==> config.mk <==
export PLATFORM = asap7
export DESIGN_NAME = countdown_ctrl_flat
export DESIGN_NICKNAME = d
export VERILOG_FILES = /design/src/rtl/countdown_pkg.sv /design/src/rtl/countdown_ctrl_if.sv /design/src/rtl/bcd_dec2.sv /design/src/rtl/countdown_ctrl.sv /design/src/flat_wrapper.sv
export SDC_FILE = /design/constraint.sdc
export NUM_CORES = 1
export LEC_CHECK = 0
export BUFFER_PORTS_ARGS = -buffer_cell BUFx2_ASAP7_75t_R
export CAP_MARGIN = 10
export CELL_PAD_IN_SITES_DETAIL_PLACEMENT = 1
export CELL_PAD_IN_SITES_GLOBAL_PLACEMENT = 1
export CORE_MARGIN = 1
export CORE_UTILIZATION = 39
export CORNER = WC
export CTS_CLUSTER_SIZE = 25
export DETAILED_ROUTE_END_ITERATION = 10
export PLACE_DENSITY_LB_ADDON = 0.12
export SYNTH_ARGS = -nofsm -noshare
export SYNTH_HDL_FRONTEND = slang
export SYNTH_SLANG_ARGS = --single-unit
==> constraint.sdc <==
# times in ps, capacitances in fF
create_clock -name clock -period 360 [get_ports clock]
set_input_delay 54 -clock clock [delete_from_list [all_inputs] [get_ports clock]]
set_output_delay 54 -clock clock [all_outputs]
set_load 3 [all_outputs]
==> src/rtl/countdown_pkg.sv <==
// countdown_pkg: shared states, BCD limits and default presets for the countdown blocks
package countdown_pkg;
  typedef enum logic [1:0] {IDLE, RUN, PAUSE, ALARM} state_t;
  localparam logic [3:0] BCD_MAX = 4'd9;
  localparam logic [3:0] DEF_PRESET_H = 4'd6;
  localparam logic [3:0] DEF_PRESET_L = 4'd0;
  localparam int unsigned DEF_ALARM_TICKS = 5;
  function automatic logic is_bcd(input logic [3:0] d);
    return d <= BCD_MAX;
  endfunction
endpackage

==> src/rtl/countdown_ctrl_if.sv <==
// countdown_ctrl_if: user buttons, tick and display/buzzer outputs of the countdown controller
interface countdown_ctrl_if;
  logic tick;
  logic start_btn;
  logic clear_btn;
  logic load_btn;
  logic [3:0] set_h;
  logic [3:0] set_l;
  logic [3:0] TimeH;
  logic [3:0] TimeL;
  logic beep;
  logic running;
  modport master(output tick, start_btn, clear_btn, load_btn, set_h, set_l, input TimeH, TimeL, beep, running);
  modport slave(input tick, start_btn, clear_btn, load_btn, set_h, set_l, output TimeH, TimeL, beep, running);
endinterface

==> src/rtl/bcd_dec2.sv <==
// bcd_dec2: two-digit BCD decrement (00 wraps to 99) with a flag for a 00 result
module bcd_dec2 import countdown_pkg::*; (
  input  logic [3:0] h,
  input  logic [3:0] l,
  output logic [3:0] nh,
  output logic [3:0] nl,
  output logic       zero
);
  // units borrow from tens when they wrap past zero
  always_comb begin
    nl = (l == 4'd0) ? BCD_MAX : l - 4'd1;
    nh = (l != 4'd0) ? h : (h == 4'd0) ? BCD_MAX : h - 4'd1;
    zero = (nh == 4'd0) && (nl == 4'd0);
  end
endmodule

==> src/rtl/countdown_ctrl.sv <==
// countdown_ctrl: run/pause/load/alarm sequencer owning the two-digit BCD time register
module countdown_ctrl import countdown_pkg::*; #(
  parameter logic [3:0] PRESET_H = DEF_PRESET_H,
  parameter logic [3:0] PRESET_L = DEF_PRESET_L,
  parameter int unsigned ALARM_TICKS = DEF_ALARM_TICKS
) (
  input logic clock,
  input logic reset,
  countdown_ctrl_if.slave bus
);
  state_t state, state_nx;
  logic [3:0] th, tl, th_nx, tl_nx, acnt, acnt_nx, dh, dl;
  logic dz, start_q, clear_q, load_q, armed;
  logic start_e, clear_e, load_e;
  bcd_dec2 u_dec (.h(th), .l(tl), .nh(dh), .nl(dl), .zero(dz));
  assign start_e = bus.start_btn & ~start_q & armed;
  assign clear_e = bus.clear_btn & ~clear_q & armed;
  assign load_e = bus.load_btn & ~load_q & armed;
  // button history; armed stays low for the first cycle so a button held through reset is not an edge
  always_ff @(posedge clock) begin
    if (reset) begin
      start_q <= 1'b0;
      clear_q <= 1'b0;
      load_q <= 1'b0;
      armed <= 1'b0;
    end else begin
      start_q <= bus.start_btn;
      clear_q <= bus.clear_btn;
      load_q <= bus.load_btn;
      armed <= 1'b1;
    end
  end
  // state, time and alarm counter registers
  always_ff @(posedge clock) begin
    if (reset) begin
      state <= IDLE;
      th <= PRESET_H;
      tl <= PRESET_L;
      acnt <= '0;
    end else begin
      state <= state_nx;
      th <= th_nx;
      tl <= tl_nx;
      acnt <= acnt_nx;
    end
  end
  // next state and datapath update; clear beats every state-specific action
  always_comb begin
    state_nx = state;
    th_nx = th;
    tl_nx = tl;
    acnt_nx = acnt;
    if (clear_e) begin
      state_nx = IDLE;
      th_nx = PRESET_H;
      tl_nx = PRESET_L;
      acnt_nx = '0;
    end else begin
      case (state)
        IDLE:
          if (start_e) state_nx = (th == 4'd0 && tl == 4'd0) ? IDLE : RUN;
          else if (load_e && is_bcd(bus.set_h) && is_bcd(bus.set_l)) begin
            th_nx = bus.set_h;
            tl_nx = bus.set_l;
          end
        RUN: begin
          if (bus.tick) begin
            th_nx = dh;
            tl_nx = dl;
          end
          acnt_nx = '0;
          state_nx = (bus.tick && dz) ? ALARM : start_e ? PAUSE : RUN;
        end
        PAUSE:
          if (start_e) state_nx = RUN;
        ALARM:
          if (bus.tick) begin
            acnt_nx = acnt + 4'd1;
            if (acnt_nx == 4'(ALARM_TICKS)) begin
              state_nx = IDLE;
              th_nx = PRESET_H;
              tl_nx = PRESET_L;
              acnt_nx = '0;
            end
          end
        default: begin
          state_nx = IDLE;
          th_nx = PRESET_H;
          tl_nx = PRESET_L;
          acnt_nx = '0;
        end
      endcase
    end
  end
  // outputs decode registered state only
  always_comb begin
    bus.TimeH = th;
    bus.TimeL = tl;
    bus.running = (state == RUN);
    bus.beep = (state == ALARM);
  end
endmodule

==> src/flat_wrapper.sv <==
// flat-port wrapper written by rule: the top's interface ports become plain ports
module countdown_ctrl_flat import countdown_pkg::*;
#(
  parameter logic [3:0] PRESET_H = DEF_PRESET_H,
  parameter logic [3:0] PRESET_L = DEF_PRESET_L,
  parameter int unsigned ALARM_TICKS = DEF_ALARM_TICKS
)
  (clock, reset, bus_tick, bus_start_btn, bus_clear_btn, bus_load_btn, bus_set_h, bus_set_l, bus_TimeH, bus_TimeL, bus_beep, bus_running);
  countdown_ctrl_if bus_i ();
  input logic clock;
  input logic reset;
  input wire logic [$bits(bus_i.tick)-1:0] bus_tick;
  input wire logic [$bits(bus_i.start_btn)-1:0] bus_start_btn;
  input wire logic [$bits(bus_i.clear_btn)-1:0] bus_clear_btn;
  input wire logic [$bits(bus_i.load_btn)-1:0] bus_load_btn;
  input wire logic [$bits(bus_i.set_h)-1:0] bus_set_h;
  input wire logic [$bits(bus_i.set_l)-1:0] bus_set_l;
  output wire logic [$bits(bus_i.TimeH)-1:0] bus_TimeH;
  output wire logic [$bits(bus_i.TimeL)-1:0] bus_TimeL;
  output wire logic [$bits(bus_i.beep)-1:0] bus_beep;
  output wire logic [$bits(bus_i.running)-1:0] bus_running;
  assign bus_i.tick = bus_tick;
  assign bus_i.start_btn = bus_start_btn;
  assign bus_i.clear_btn = bus_clear_btn;
  assign bus_i.load_btn = bus_load_btn;
  assign bus_i.set_h = bus_set_h;
  assign bus_i.set_l = bus_set_l;
  assign bus_TimeH = bus_i.TimeH;
  assign bus_TimeL = bus_i.TimeL;
  assign bus_beep = bus_i.beep;
  assign bus_running = bus_i.running;
  countdown_ctrl #(.PRESET_H(PRESET_H), .PRESET_L(PRESET_L), .ALARM_TICKS(ALARM_TICKS)) u_core (.clock(clock), .reset(reset), .bus(bus_i));
endmodule
==> results of run 1 <==
-- where the power goes --
part	internal (mW)	switching [mW]
registers	0.0486	0.00135
clock network	0.0106	0.0157
logic	0.0177	0.0164
-- critical path, cell delays in order, from the launching register on --
cell      delay [ps]
DFFHQNx1          97
BUFx3             42
OR2x6             43
INVx6             11
OA31x2            53
NOR2x2            31
OA211x2           61
OAI22x1           23
-- stage by stage --
stage / power, mW / instances / util / cell area [sq um] / hold slack, ps
2_1_floorplan: 0.0744 / 139 / - / 17.2 / 50.0
3_3_place_gp: 0.0839 / 231 / 0.512 / 21.9 / 91.3
3_5_place_dp: 0.0841 / 231 / 0.512 / 21.9 / 91.9
4_1_cts: 0.110 / 241 / 0.538 / 23.0 / 8.21
5_1_grt: 0.114 / 242 / 0.550 / 23.5 / 6.05
6_report: 0.111 / 242 / 0.550 / 23.5 / 6.94
-- registers in the layout, indices dropped and copies added (netlist names) --
name and cells:
u_core.state 2, u_core.armed 1, u_core.clear_q 1, u_core.load_q 1, u_core.acnt 4, u_core.bus.TimeL 4
u_core.start_q 1, u_core.bus.TimeH 4
-- placed cells by master, fill, tap and decap left out, types with 2 or more instances in the layout --
cell | Yosys | routed
BUFx6f | 0 | 4
XNOR2x2 | 4 | 4
AO221x1 | 2 | 2
AO21x1 | 6 | 5
OAI22x1 | 2 | 2
DFFHQNx1 | 18 | 18
AND3x1 | 9 | 9
AND2x2 | 9 | 9
NAND2x2 | 1 | 2
AOI21x1 | 3 | 3
INVx2 | 2 | 4
OA21x2 | 6 | 6
NAND2x1 | 6 | 5
OR3x1 | 8 | 8
BUFx3 | 4 | 8
OR2x2 | 4 | 4
INVx1 | 14 | 12
OA211x2 | 8 | 8
BUFx2 | 2 | 47
AO32x1 | 4 | 4
NOR2x1 | 6 | 7
AND4x1 | 7 | 7
AND5x2 | 1 | 3
-- cell type report --
cell class,count,area (sq um)
Fill cell,347,19.2
Sequential cell,18,5.25
Clock buffer,4,0.335
Tap cell,48,1.40
Timing Repair Buffer,56,4.49
Inverter,17,0.875
Multi-Input combinational cell,99,11.1
-- layer usage --
| metal | global-route usage | routed length, microns | vias up |
|---|---|---|---|
| M7 | 0 | 0 | - |
| M6 | 0 | 0 | 0 |
| M5 | 0.0200 | 9 | 0 |
| M4 | 0.0207 | 30 | 12 |
| M3 | 0.154 | 212 | 66 |
| M2 | 0.158 | 179 | 833 |
| M1 | - | - | 611 |
-- worst max-delay path by stage --
stage	from	endpoint	cells after the start
floorplan	u_core.state[1]	u_core.bus.TimeL[0]	7
global placement	u_core.state[0]	u_core.bus.TimeH[3]	6
detailed placement	u_core.state[0]	u_core.bus.TimeH[2]	6
CTS	u_core.state[0]	u_core.bus.TimeL[3]	7
global route	u_core.state[0]	u_core.bus.TimeH[3]	7
finish	u_core.state[0]	u_core.bus.TimeL[3]	7
-- logic make-up (layout without fill, tap and decap cells) --
group / count (synthesis) / after routing / synth area share
flops: 18 / 18 / 0.305
buf+inv: 23 / 77 / 0.0780
simple gates: 59 / 60 / 0.342
xor+xnor: 5 / 5 / 0.0466
compound gates: 34 / 34 / 0.229
-- timing repair --
item | 4_1_cts | 5_1_grt
gates resized for setup | 6 | 9
cloned | 1 | 0
pin swaps | 1 | 1
endpoints found under the setup margin | 11 | 14
setup buffers | 6 | 1
==> summary.txt, run 1 <==
Critical path
  • Setup crit end kind: register
  • Cells on worst reg2reg path: 7
  • Worst r2r dst: u_core.bus.TimeL[3]
  • Worst-path fanout max: 5
  • Critical path arrival: 432 ps
  • R2r setup slk: -24 ps
  • Critical path type: register to register
  • Worst EP required: 408 ps
  • Crit start category: register
  • Reg-to-reg startpoint: u_core.state[0]

Clocking
  • CTS root buf: BUFx2
  • TritonCTS buffer count: 3
  • H-tree levels: 1
  • Hold_buf cts: 0
  • Clk buf depth: 2
  • CTS sink count: 18
  • Worst-Skew Late Latency: roughly 69 ps
  • CTS tree: done
  • Clock-pin slew on the worst setup and hold paths: 53 ps

Synth
  • Post-Synthesis Cells: 139
  • Post-synth top area cell: DFFHQNx1
  • Synth area leaders: DFFHQNx1 31%, OA211x2 5.4%, AND2x2 4.6%
  • Sequential fraction of the synthesis area: 0.305
  • Post-synth ARST share: 0
  • Post-Syn Area: 17.2 sq um
  • Flops & latches, synth: 18
  • Synth Warn #: 1
  • Syn_area_per_cell: approximately 0.12 sq um
  • Syn Nets: between 150 and 200
  • Most frequent cells after synthesis: 18 x DFFHQNx1, 14 x INVx1, 9 x AND2x2, 9 x AND3x1
  • Ys flop type: DFFHQNx1
  • Count leader, synth: DFFHQNx1
  • Netlist cell types: 33
  • Top cell type's share of synthesized area: 0.305

Drt
  • Post-DRT Antenna Nets: 0
  • Routed vias: 1522
  • DR vias/cell: 6.29
  • 1st-pass router iterations: 2
  • WL per Instance: between 1.5 and 2 microns
  • Residual DRC: 0
  • DRT iter0 DRCs: 36
  • DRT Wirelength: 431 microns

STA
  • Worst slew margin: 0.762
  • Worst-Margin Slew: ~76 ps
  • Final hold vios: 0
  • Final setup violating endpoints: 9
  • Clock Skew: roughly 5.6 ps
  • Post-layout minimum cycle time: 384 ps
  • Final Slew Violations: 0
  • Share of the clock period used by the worst path: 1.07
  • Max frequency: between 2000 and 3000 MHz
  • Setup TNS: -134 ps
  • RSZ-0062 raised after global routing: true
  • Final worst-path setup slack: -24.3 ps

Placed design
  • HPWL after detailed placement: 350 microns
  • RePlAce Congestion: a little under 0.5
  • Port-buffer cells: 23
  • DP Worst Slack: -17.6 ps

Min path
  • Hold path depth: 2
  • Hold path endpoint: u_core.armed
  • Worst hold start: reset
  • HP Class: primary input to register

Run status
  • Status: finished with violations
  • Failing checks: setup timing

Pwr
  • Leakage power: ~330 nW
  • PwrDens: 4720 nW/um^2
  • Peak VDD IR: between 1 and 1.5 mV

Die
  • Initial Util: 0.403
  • Core Region: about 43 sq um
  • Die Y: 8.64 microns
  • Die ar.: ~75 sq um
  • Io pins: 24
  • Row count: 24
  • Die Wd: between 8 and 9 microns

Global route
  • Global-route wire length before repair: 699 microns
  • Total track usage: 0.0734
  • Vias in the first global route: 1516
  • Largest net degree at the start of global routing: 11
  • Grt ovf: 0

Cells and area
  • Area Growth Syn to Fin: 36.4%
  • Diodes inserted: 0
  • NumNets Final: ~210
  • Share of cells above drive strength 1: 0.546

Flow run
  • Max_cap viols: 0
Note: power is estimated with default switching activity, not from simulation.
==> inputs of run 2 (changes only) <==
--- a/config.mk
+++ b/config.mk
@@ -15,6 +15,7 @@
 export CTS_CLUSTER_SIZE = 25
 export DETAILED_ROUTE_END_ITERATION = 10
 export PLACE_DENSITY_LB_ADDON = 0.12
+export SKIP_LAST_GASP = 1
 export SYNTH_ARGS = -nofsm -noshare
 export SYNTH_HDL_FRONTEND = slang
 export SYNTH_SLANG_ARGS = --single-unit
==> summary.txt, run 2 (same netlist as run 1, synthesis figures left out) <==
Run status
  • Status: finished with violations
  • Failing checks: setup timing

Placed design
  • Post-place instance area: approximately 22 sq um
  • RePlAce Congestion: just under 0.5
  • Port-buffer cells: 23
  • HPWL after detailed placement: 350 microns
  • DP Worst Slack: -17.6 ps

Critical path
  • Cell Chain, Critical Path: BUFx3 -> OR2x6 -> INVx6 -> OA31x2 -> NOR2x2 -> OA211x2 -> OAI22x1
  • CP top delay family: compound AO/OA/AOI/OAI gates
  • Slowest CP cell: DFFHQNx1
  • Critical path arrival: between 400 and 500 ps
  • Setup crit end kind: register
  • Worst-path fanout max: 5
  • Worst EP required: 408 ps
  • Crit start category: register
  • Crit path buf inv count: 2
  • CP max stage delay: 97 ps
  • Critical path type: register to register

Min path
  • HP Class: primary input to register

Global route
  • Total track usage: 0.0734
  • Largest net degree at the start of global routing: 11
  • Global-route wire length before repair: roughly 700 microns
  • Vias in the first global route: 1516
  • Grt ovf: 0

Die
  • Die Y: between 8 and 9 microns
  • Core Region: 42.7 sq um
  • Die ar.: about 75 sq um
  • Io pins: 24
  • Row count: 24
  • Die Wd: a little under 9 microns
  • Initial Util: 0.403

STA
  • RSZ-0062 raised after global routing: true
  • Final worst-path setup slack: -25.6 ps
  • Clock Skew: 5.95 ps
  • Smallest hold slack: approximately 6.6 ps
  • Max frequency: around 2600 MHz
  • Worst-Margin Slew: between 70 and 80 ps
  • Worst slew margin: 0.769
  • Share of the clock period used by the worst path: 1.07
  • Final Slew Violations: 0
  • Setup TNS: -163 ps
  • Post-layout minimum cycle time: roughly 390 ps
  • Final hold vios: 0
  • Final setup violating endpoints: 9

Cells and area
  • Fin area: 23.3 sq um
  • Most common cell after layout, fill and taps aside: BUFx2
  • Most frequent cells in the layout: 48 x BUFx2, 18 x DFFHQNx1, 12 x INVx1
  • Area Growth Syn to Fin: 35.3%
  • NumNets Final: 209
  • Diodes inserted: 0
  • Filler instances: 349
  • Share of cells above drive strength 1: 0.541

Drt
  • Highest metal used: M5
  • DRT iter0 DRCs: 35
  • WL per Instance: between 1.5 and 2 microns
  • Routed vias: roughly 1.5k
  • Post-DRT Antenna Nets: 0
  • DR vias/cell: 6.27
  • Routed length on M2: 185 microns
  • DR WL M3: between 200 and 250 microns
  • DRT Wirelength: 430 microns
  • Routed wl M4: between 20 and 30 microns
  • Residual DRC: 0
  • 1st-pass router iterations: 2

Pwr
  • PwrDens: roughly 4700 nW/um^2
  • Leakage power: around 330 nW
  • Peak VDD IR: around 1.4 mV

Clocking
  • Clk buf depth: 2
  • CTS sink count: 18
  • Clock-pin slew on the worst setup and hold paths: ~53 ps
  • Worst-Skew Late Latency: a little under 70 ps
  • CTS tree: done
  • H-tree levels: 1
  • CTS root buf: BUFx2
  • TritonCTS buffer count: 3

Flow run
  • Max_cap viols: 0
==> run 2: worst paths after layout <==
| kind | start | to | slack, ps | cells past startpoint |
|---|---|---|---|---|
| worst max-delay path | u_core.state[0] | u_core.bus.TimeL[3] | -26 | 7 |
| worst min-delay path | reset | u_core.armed | 7 | 2 |
| worst max register to register | u_core.state[0] | u_core.bus.TimeL[3] | -26 | 7 |
| worst min register to register | u_core.bus.TimeH[3] | u_core.bus.TimeH[3] | 110 | 2 |
==> run 2: power by group <==
part           switching, mW  internal (mW)  leakage [nW]
clock network         0.0157         0.0106          4.71
registers            0.00135         0.0486          49.2
logic                 0.0163         0.0173           272
==> run 2: layer usage <==
layer,up-vias,track usage
M1,611,-
M2,830,0.158
M3,63,0.154
M4,14,0.0207
M5,0,0.0200
M6,0,0
M7,-,0
==> run 2: area by class of cell <==
type	instances	area (sq um)	area share
Clock buffer	4	0.335	0.0144
Sequential cell	18	5.25	0.225
Tap cell	48	1.40	0.0601
Timing Repair Buffer	56	4.36	0.187
Multi-Input combinational cell	99	11.1	0.475
Inverter	17	0.875	0.0376
==> run 2: worst reg2reg max path, stage by stage (launching register included) <==
cell and delay, ps:
DFFHQNx1 97, BUFx3 42, OR2x6 44, INVx6 12, OA31x2 53, NOR2x2 32, OA211x2 62, OAI22x1 23
==> run 2: through the flow <==
stage / power (mW) / utilization / cells
after global routing: 0.113 / 0.545 / 242
after detailed placement: 0.0841 / 0.512 / 231
after global placement: 0.0839 / 0.512 / 231
final: 0.110 / 0.545 / 242
after floorplan: 0.0744 / - / 139
after CTS: 0.110 / 0.538 / 241
==> run 2: what timing repair did <==
action | in CTS | in global routing
pin swaps | 1 | 1
setup buffers | 6 | 1
hold buffers | 0 | 0
gates cloned | 1 | 0
resized for setup | 5 | 6
endpoints found under the setup margin | 11 | 14
==> inputs of run 3 (changes only) <==
--- a/config.mk
+++ b/config.mk
@@ -14,6 +14,7 @@
 export CORNER = WC
 export CTS_CLUSTER_SIZE = 25
 export DETAILED_ROUTE_END_ITERATION = 10
+export GPL_TIMING_DRIVEN = 0
 export PLACE_DENSITY_LB_ADDON = 0.12
 export SKIP_LAST_GASP = 1
 export SYNTH_ARGS = -nofsm -noshare
==> summary.txt, run 3 (same netlist as run 1, synthesis figures left out) <==
Pwr
  • PwrDens: 4700 nW/um^2
  • Peak VDD IR: 1.14 mV
  • Int Pwr: around 0.077 mW
  • Flop pwr share: 0.454
  • Design Power: 0.111 mW
  • Comb pwr share: 0.312
  • Leakage power: 335 nW
  • Clock Power Share: 0.234
  • Net Sw Power: ~0.034 mW
  • Switching Fraction: 0.302

STA
  • Final setup violating endpoints: 7
  • Share of the clock period used by the worst path: 1.04
  • Final hold vios: 0
  • Max frequency: 2680 MHz
  • Setup TNS: -33.0 ps
  • Final Slew Violations: 0
  • Post-layout minimum cycle time: ~370 ps
  • Worst-Margin Slew: 90.1 ps
  • Final worst-path setup slack: -12.8 ps
  • Worst slew margin: 0.718
  • RSZ-0062 raised after global routing: true
  • Clock Skew: 5.58 ps

Critical path
  • Setup crit end kind: register
  • CP top delay family: simple AND/OR/NAND/NOR gates
  • Slowest CP cell: DFFHQNx1
  • Crit start category: register
  • Crit path buf inv count: 2
  • Critical path type: register to register
  • Critical path arrival: approximately 420 ps
  • Worst EP required: 410 ps
  • CP max stage delay: 102 ps
  • Cell Chain, Critical Path: OR2x6 -> INVx6 -> OA31x2 -> NOR2x2 -> NAND2x2 -> BUFx3 -> AO21x1
  • Worst-path fanout max: 6

Clocking
  • CTS sink count: 18
  • Worst-Skew Late Latency: about 70 ps
  • Hold_buf cts: 0
  • Clk buf depth: 2
  • CTS tree: done
  • H-tree levels: 1
  • TritonCTS buffer count: 3
  • CTS root buf: BUFx2
  • Clock-pin slew on the worst setup and hold paths: 52 ps

Global route
  • Largest net degree at the start of global routing: 11
  • Global-route wire length before repair: 701 microns
  • Vias in the first global route: ~1.5k
  • Grt ovf: 0
  • Total track usage: 0.0730

Run status
  • Failing checks: setup timing
  • Status: finished with violations

Cells and area
  • Diodes inserted: 0
  • Most common cell after layout, fill and taps aside: BUFx2
  • Most frequent cells in the layout: 49 x BUFx2, 18 x DFFHQNx1, 13 x INVx1
  • Area Growth Syn to Fin: 37.8%
  • Filler instances: roughly 330
  • NumNets Final: 211
  • Share of cells above drive strength 1: 0.546
  • Fin area: around 24 sq um

Placed design
  • DP Worst Slack: -59.5 ps
  • RePlAce Congestion: between 0.4 and 0.5
  • Post-place instance area: ~20 sq um
  • HPWL after detailed placement: around 310 microns
  • Port-buffer cells: 23

Drt
  • DR vias/cell: approximately 6.3
  • DRT Wirelength: 445 microns
  • DRT iter0 DRCs: 16
  • Residual DRC: 0
  • 1st-pass router iterations: 5
  • Post-DRT Antenna Nets: 0
  • Routed vias: around 1.5k
  • WL per Instance: 1.82 microns

Min path
  • HP Class: primary input to register

Die
  • Row count: 24
  • Initial Util: 0.403
  • Core Region: about 43 sq um
  • Die Y: between 8 and 9 microns
  • Die ar.: about 75 sq um
  • Die Wd: around 8.6 microns
  • Io pins: 24

Flow run
  • Max_cap viols: 0
-- run 3: per-stage QoR --
stage / cells / util / hold slack [ps]
6_report: 244 / 0.555 / 8.52
5_1_grt: 244 / 0.555 / 5.28
4_1_cts: 234 / 0.532 / 6.24
3_5_place_dp: 210 / 0.475 / 91.6
3_3_place_gp: 210 / 0.475 / 91.1
2_1_floorplan: 139 / - / 50.0
-- run 3: worst reg2reg max path: stages (launching register included) --
cell and delay [ps]:
DFFHQNx1 102, OR2x6 52, INVx6 12, OA31x2 57, NOR2x2 37, NAND2x2 35
BUFx3 33, AO21x1 25
-- run 3: worst paths after layout --
path | to | slack, ps | startpoint | cells past startpoint
max | u_core.bus.TimeH[0] | -13 | u_core.state[0] | 7
min | u_core.armed | 9 | reset | 2
max reg2reg | u_core.bus.TimeH[0] | -13 | u_core.state[0] | 7
min reg2reg | u_core.bus.TimeH[3] | 109 | u_core.bus.TimeH[3] | 2
-- run 3: timing repair --
| action | 4_1_cts | 5_1_grt |
|---|---|---|
| gates resized for setup | 10 | 10 |
| endpoints found under the setup margin | 11 | 14 |
| pin swaps | 9 | 6 |
| cloned | 2 | 0 |
| setup buffers | 21 | 10 |
-- run 3: area by class of cell --
class | instances | area, sq um | area share
Inverter | 17 | 0.904 | 0.0381
Buffer | 3 | 0.306 | 0.0129
Tap cell | 48 | 1.40 | 0.0590
Clock buffer | 4 | 0.335 | 0.0141
Multi-Input combinational cell | 100 | 11.3 | 0.475
Sequential cell | 18 | 5.25 | 0.221
Timing Repair Buffer | 54 | 4.24 | 0.179
-- run 3: power by group through the flow --
| stage | Sequential (mW) | Clock, mW | Combinational (mW) |
|---|---|---|---|
| after global placement | 0.0529 | 0 | 0.0277 |
| after detailed placement | 0.0530 | 0 | 0.0278 |
| after global routing | 0.0508 | 0.0277 | 0.0362 |
| after floorplan | 0.0526 | 0 | 0.0218 |
| final | 0.0506 | 0.0261 | 0.0347 |
| after CTS | 0.0507 | 0.0267 | 0.0324 |
-- run 3: metal layers --
layer | vias to the layer above | GRT usage | wire [microns]
M4 | 14 | 0.0223 | 49
M6 | 0 | 0 | 0
M2 | 813 | 0.161 | 167
M1 | 617 | - | -
M7 | - | 0 | 0
M5 | 0 | 0.0165 | 8
M3 | 96 | 0.151 | 220
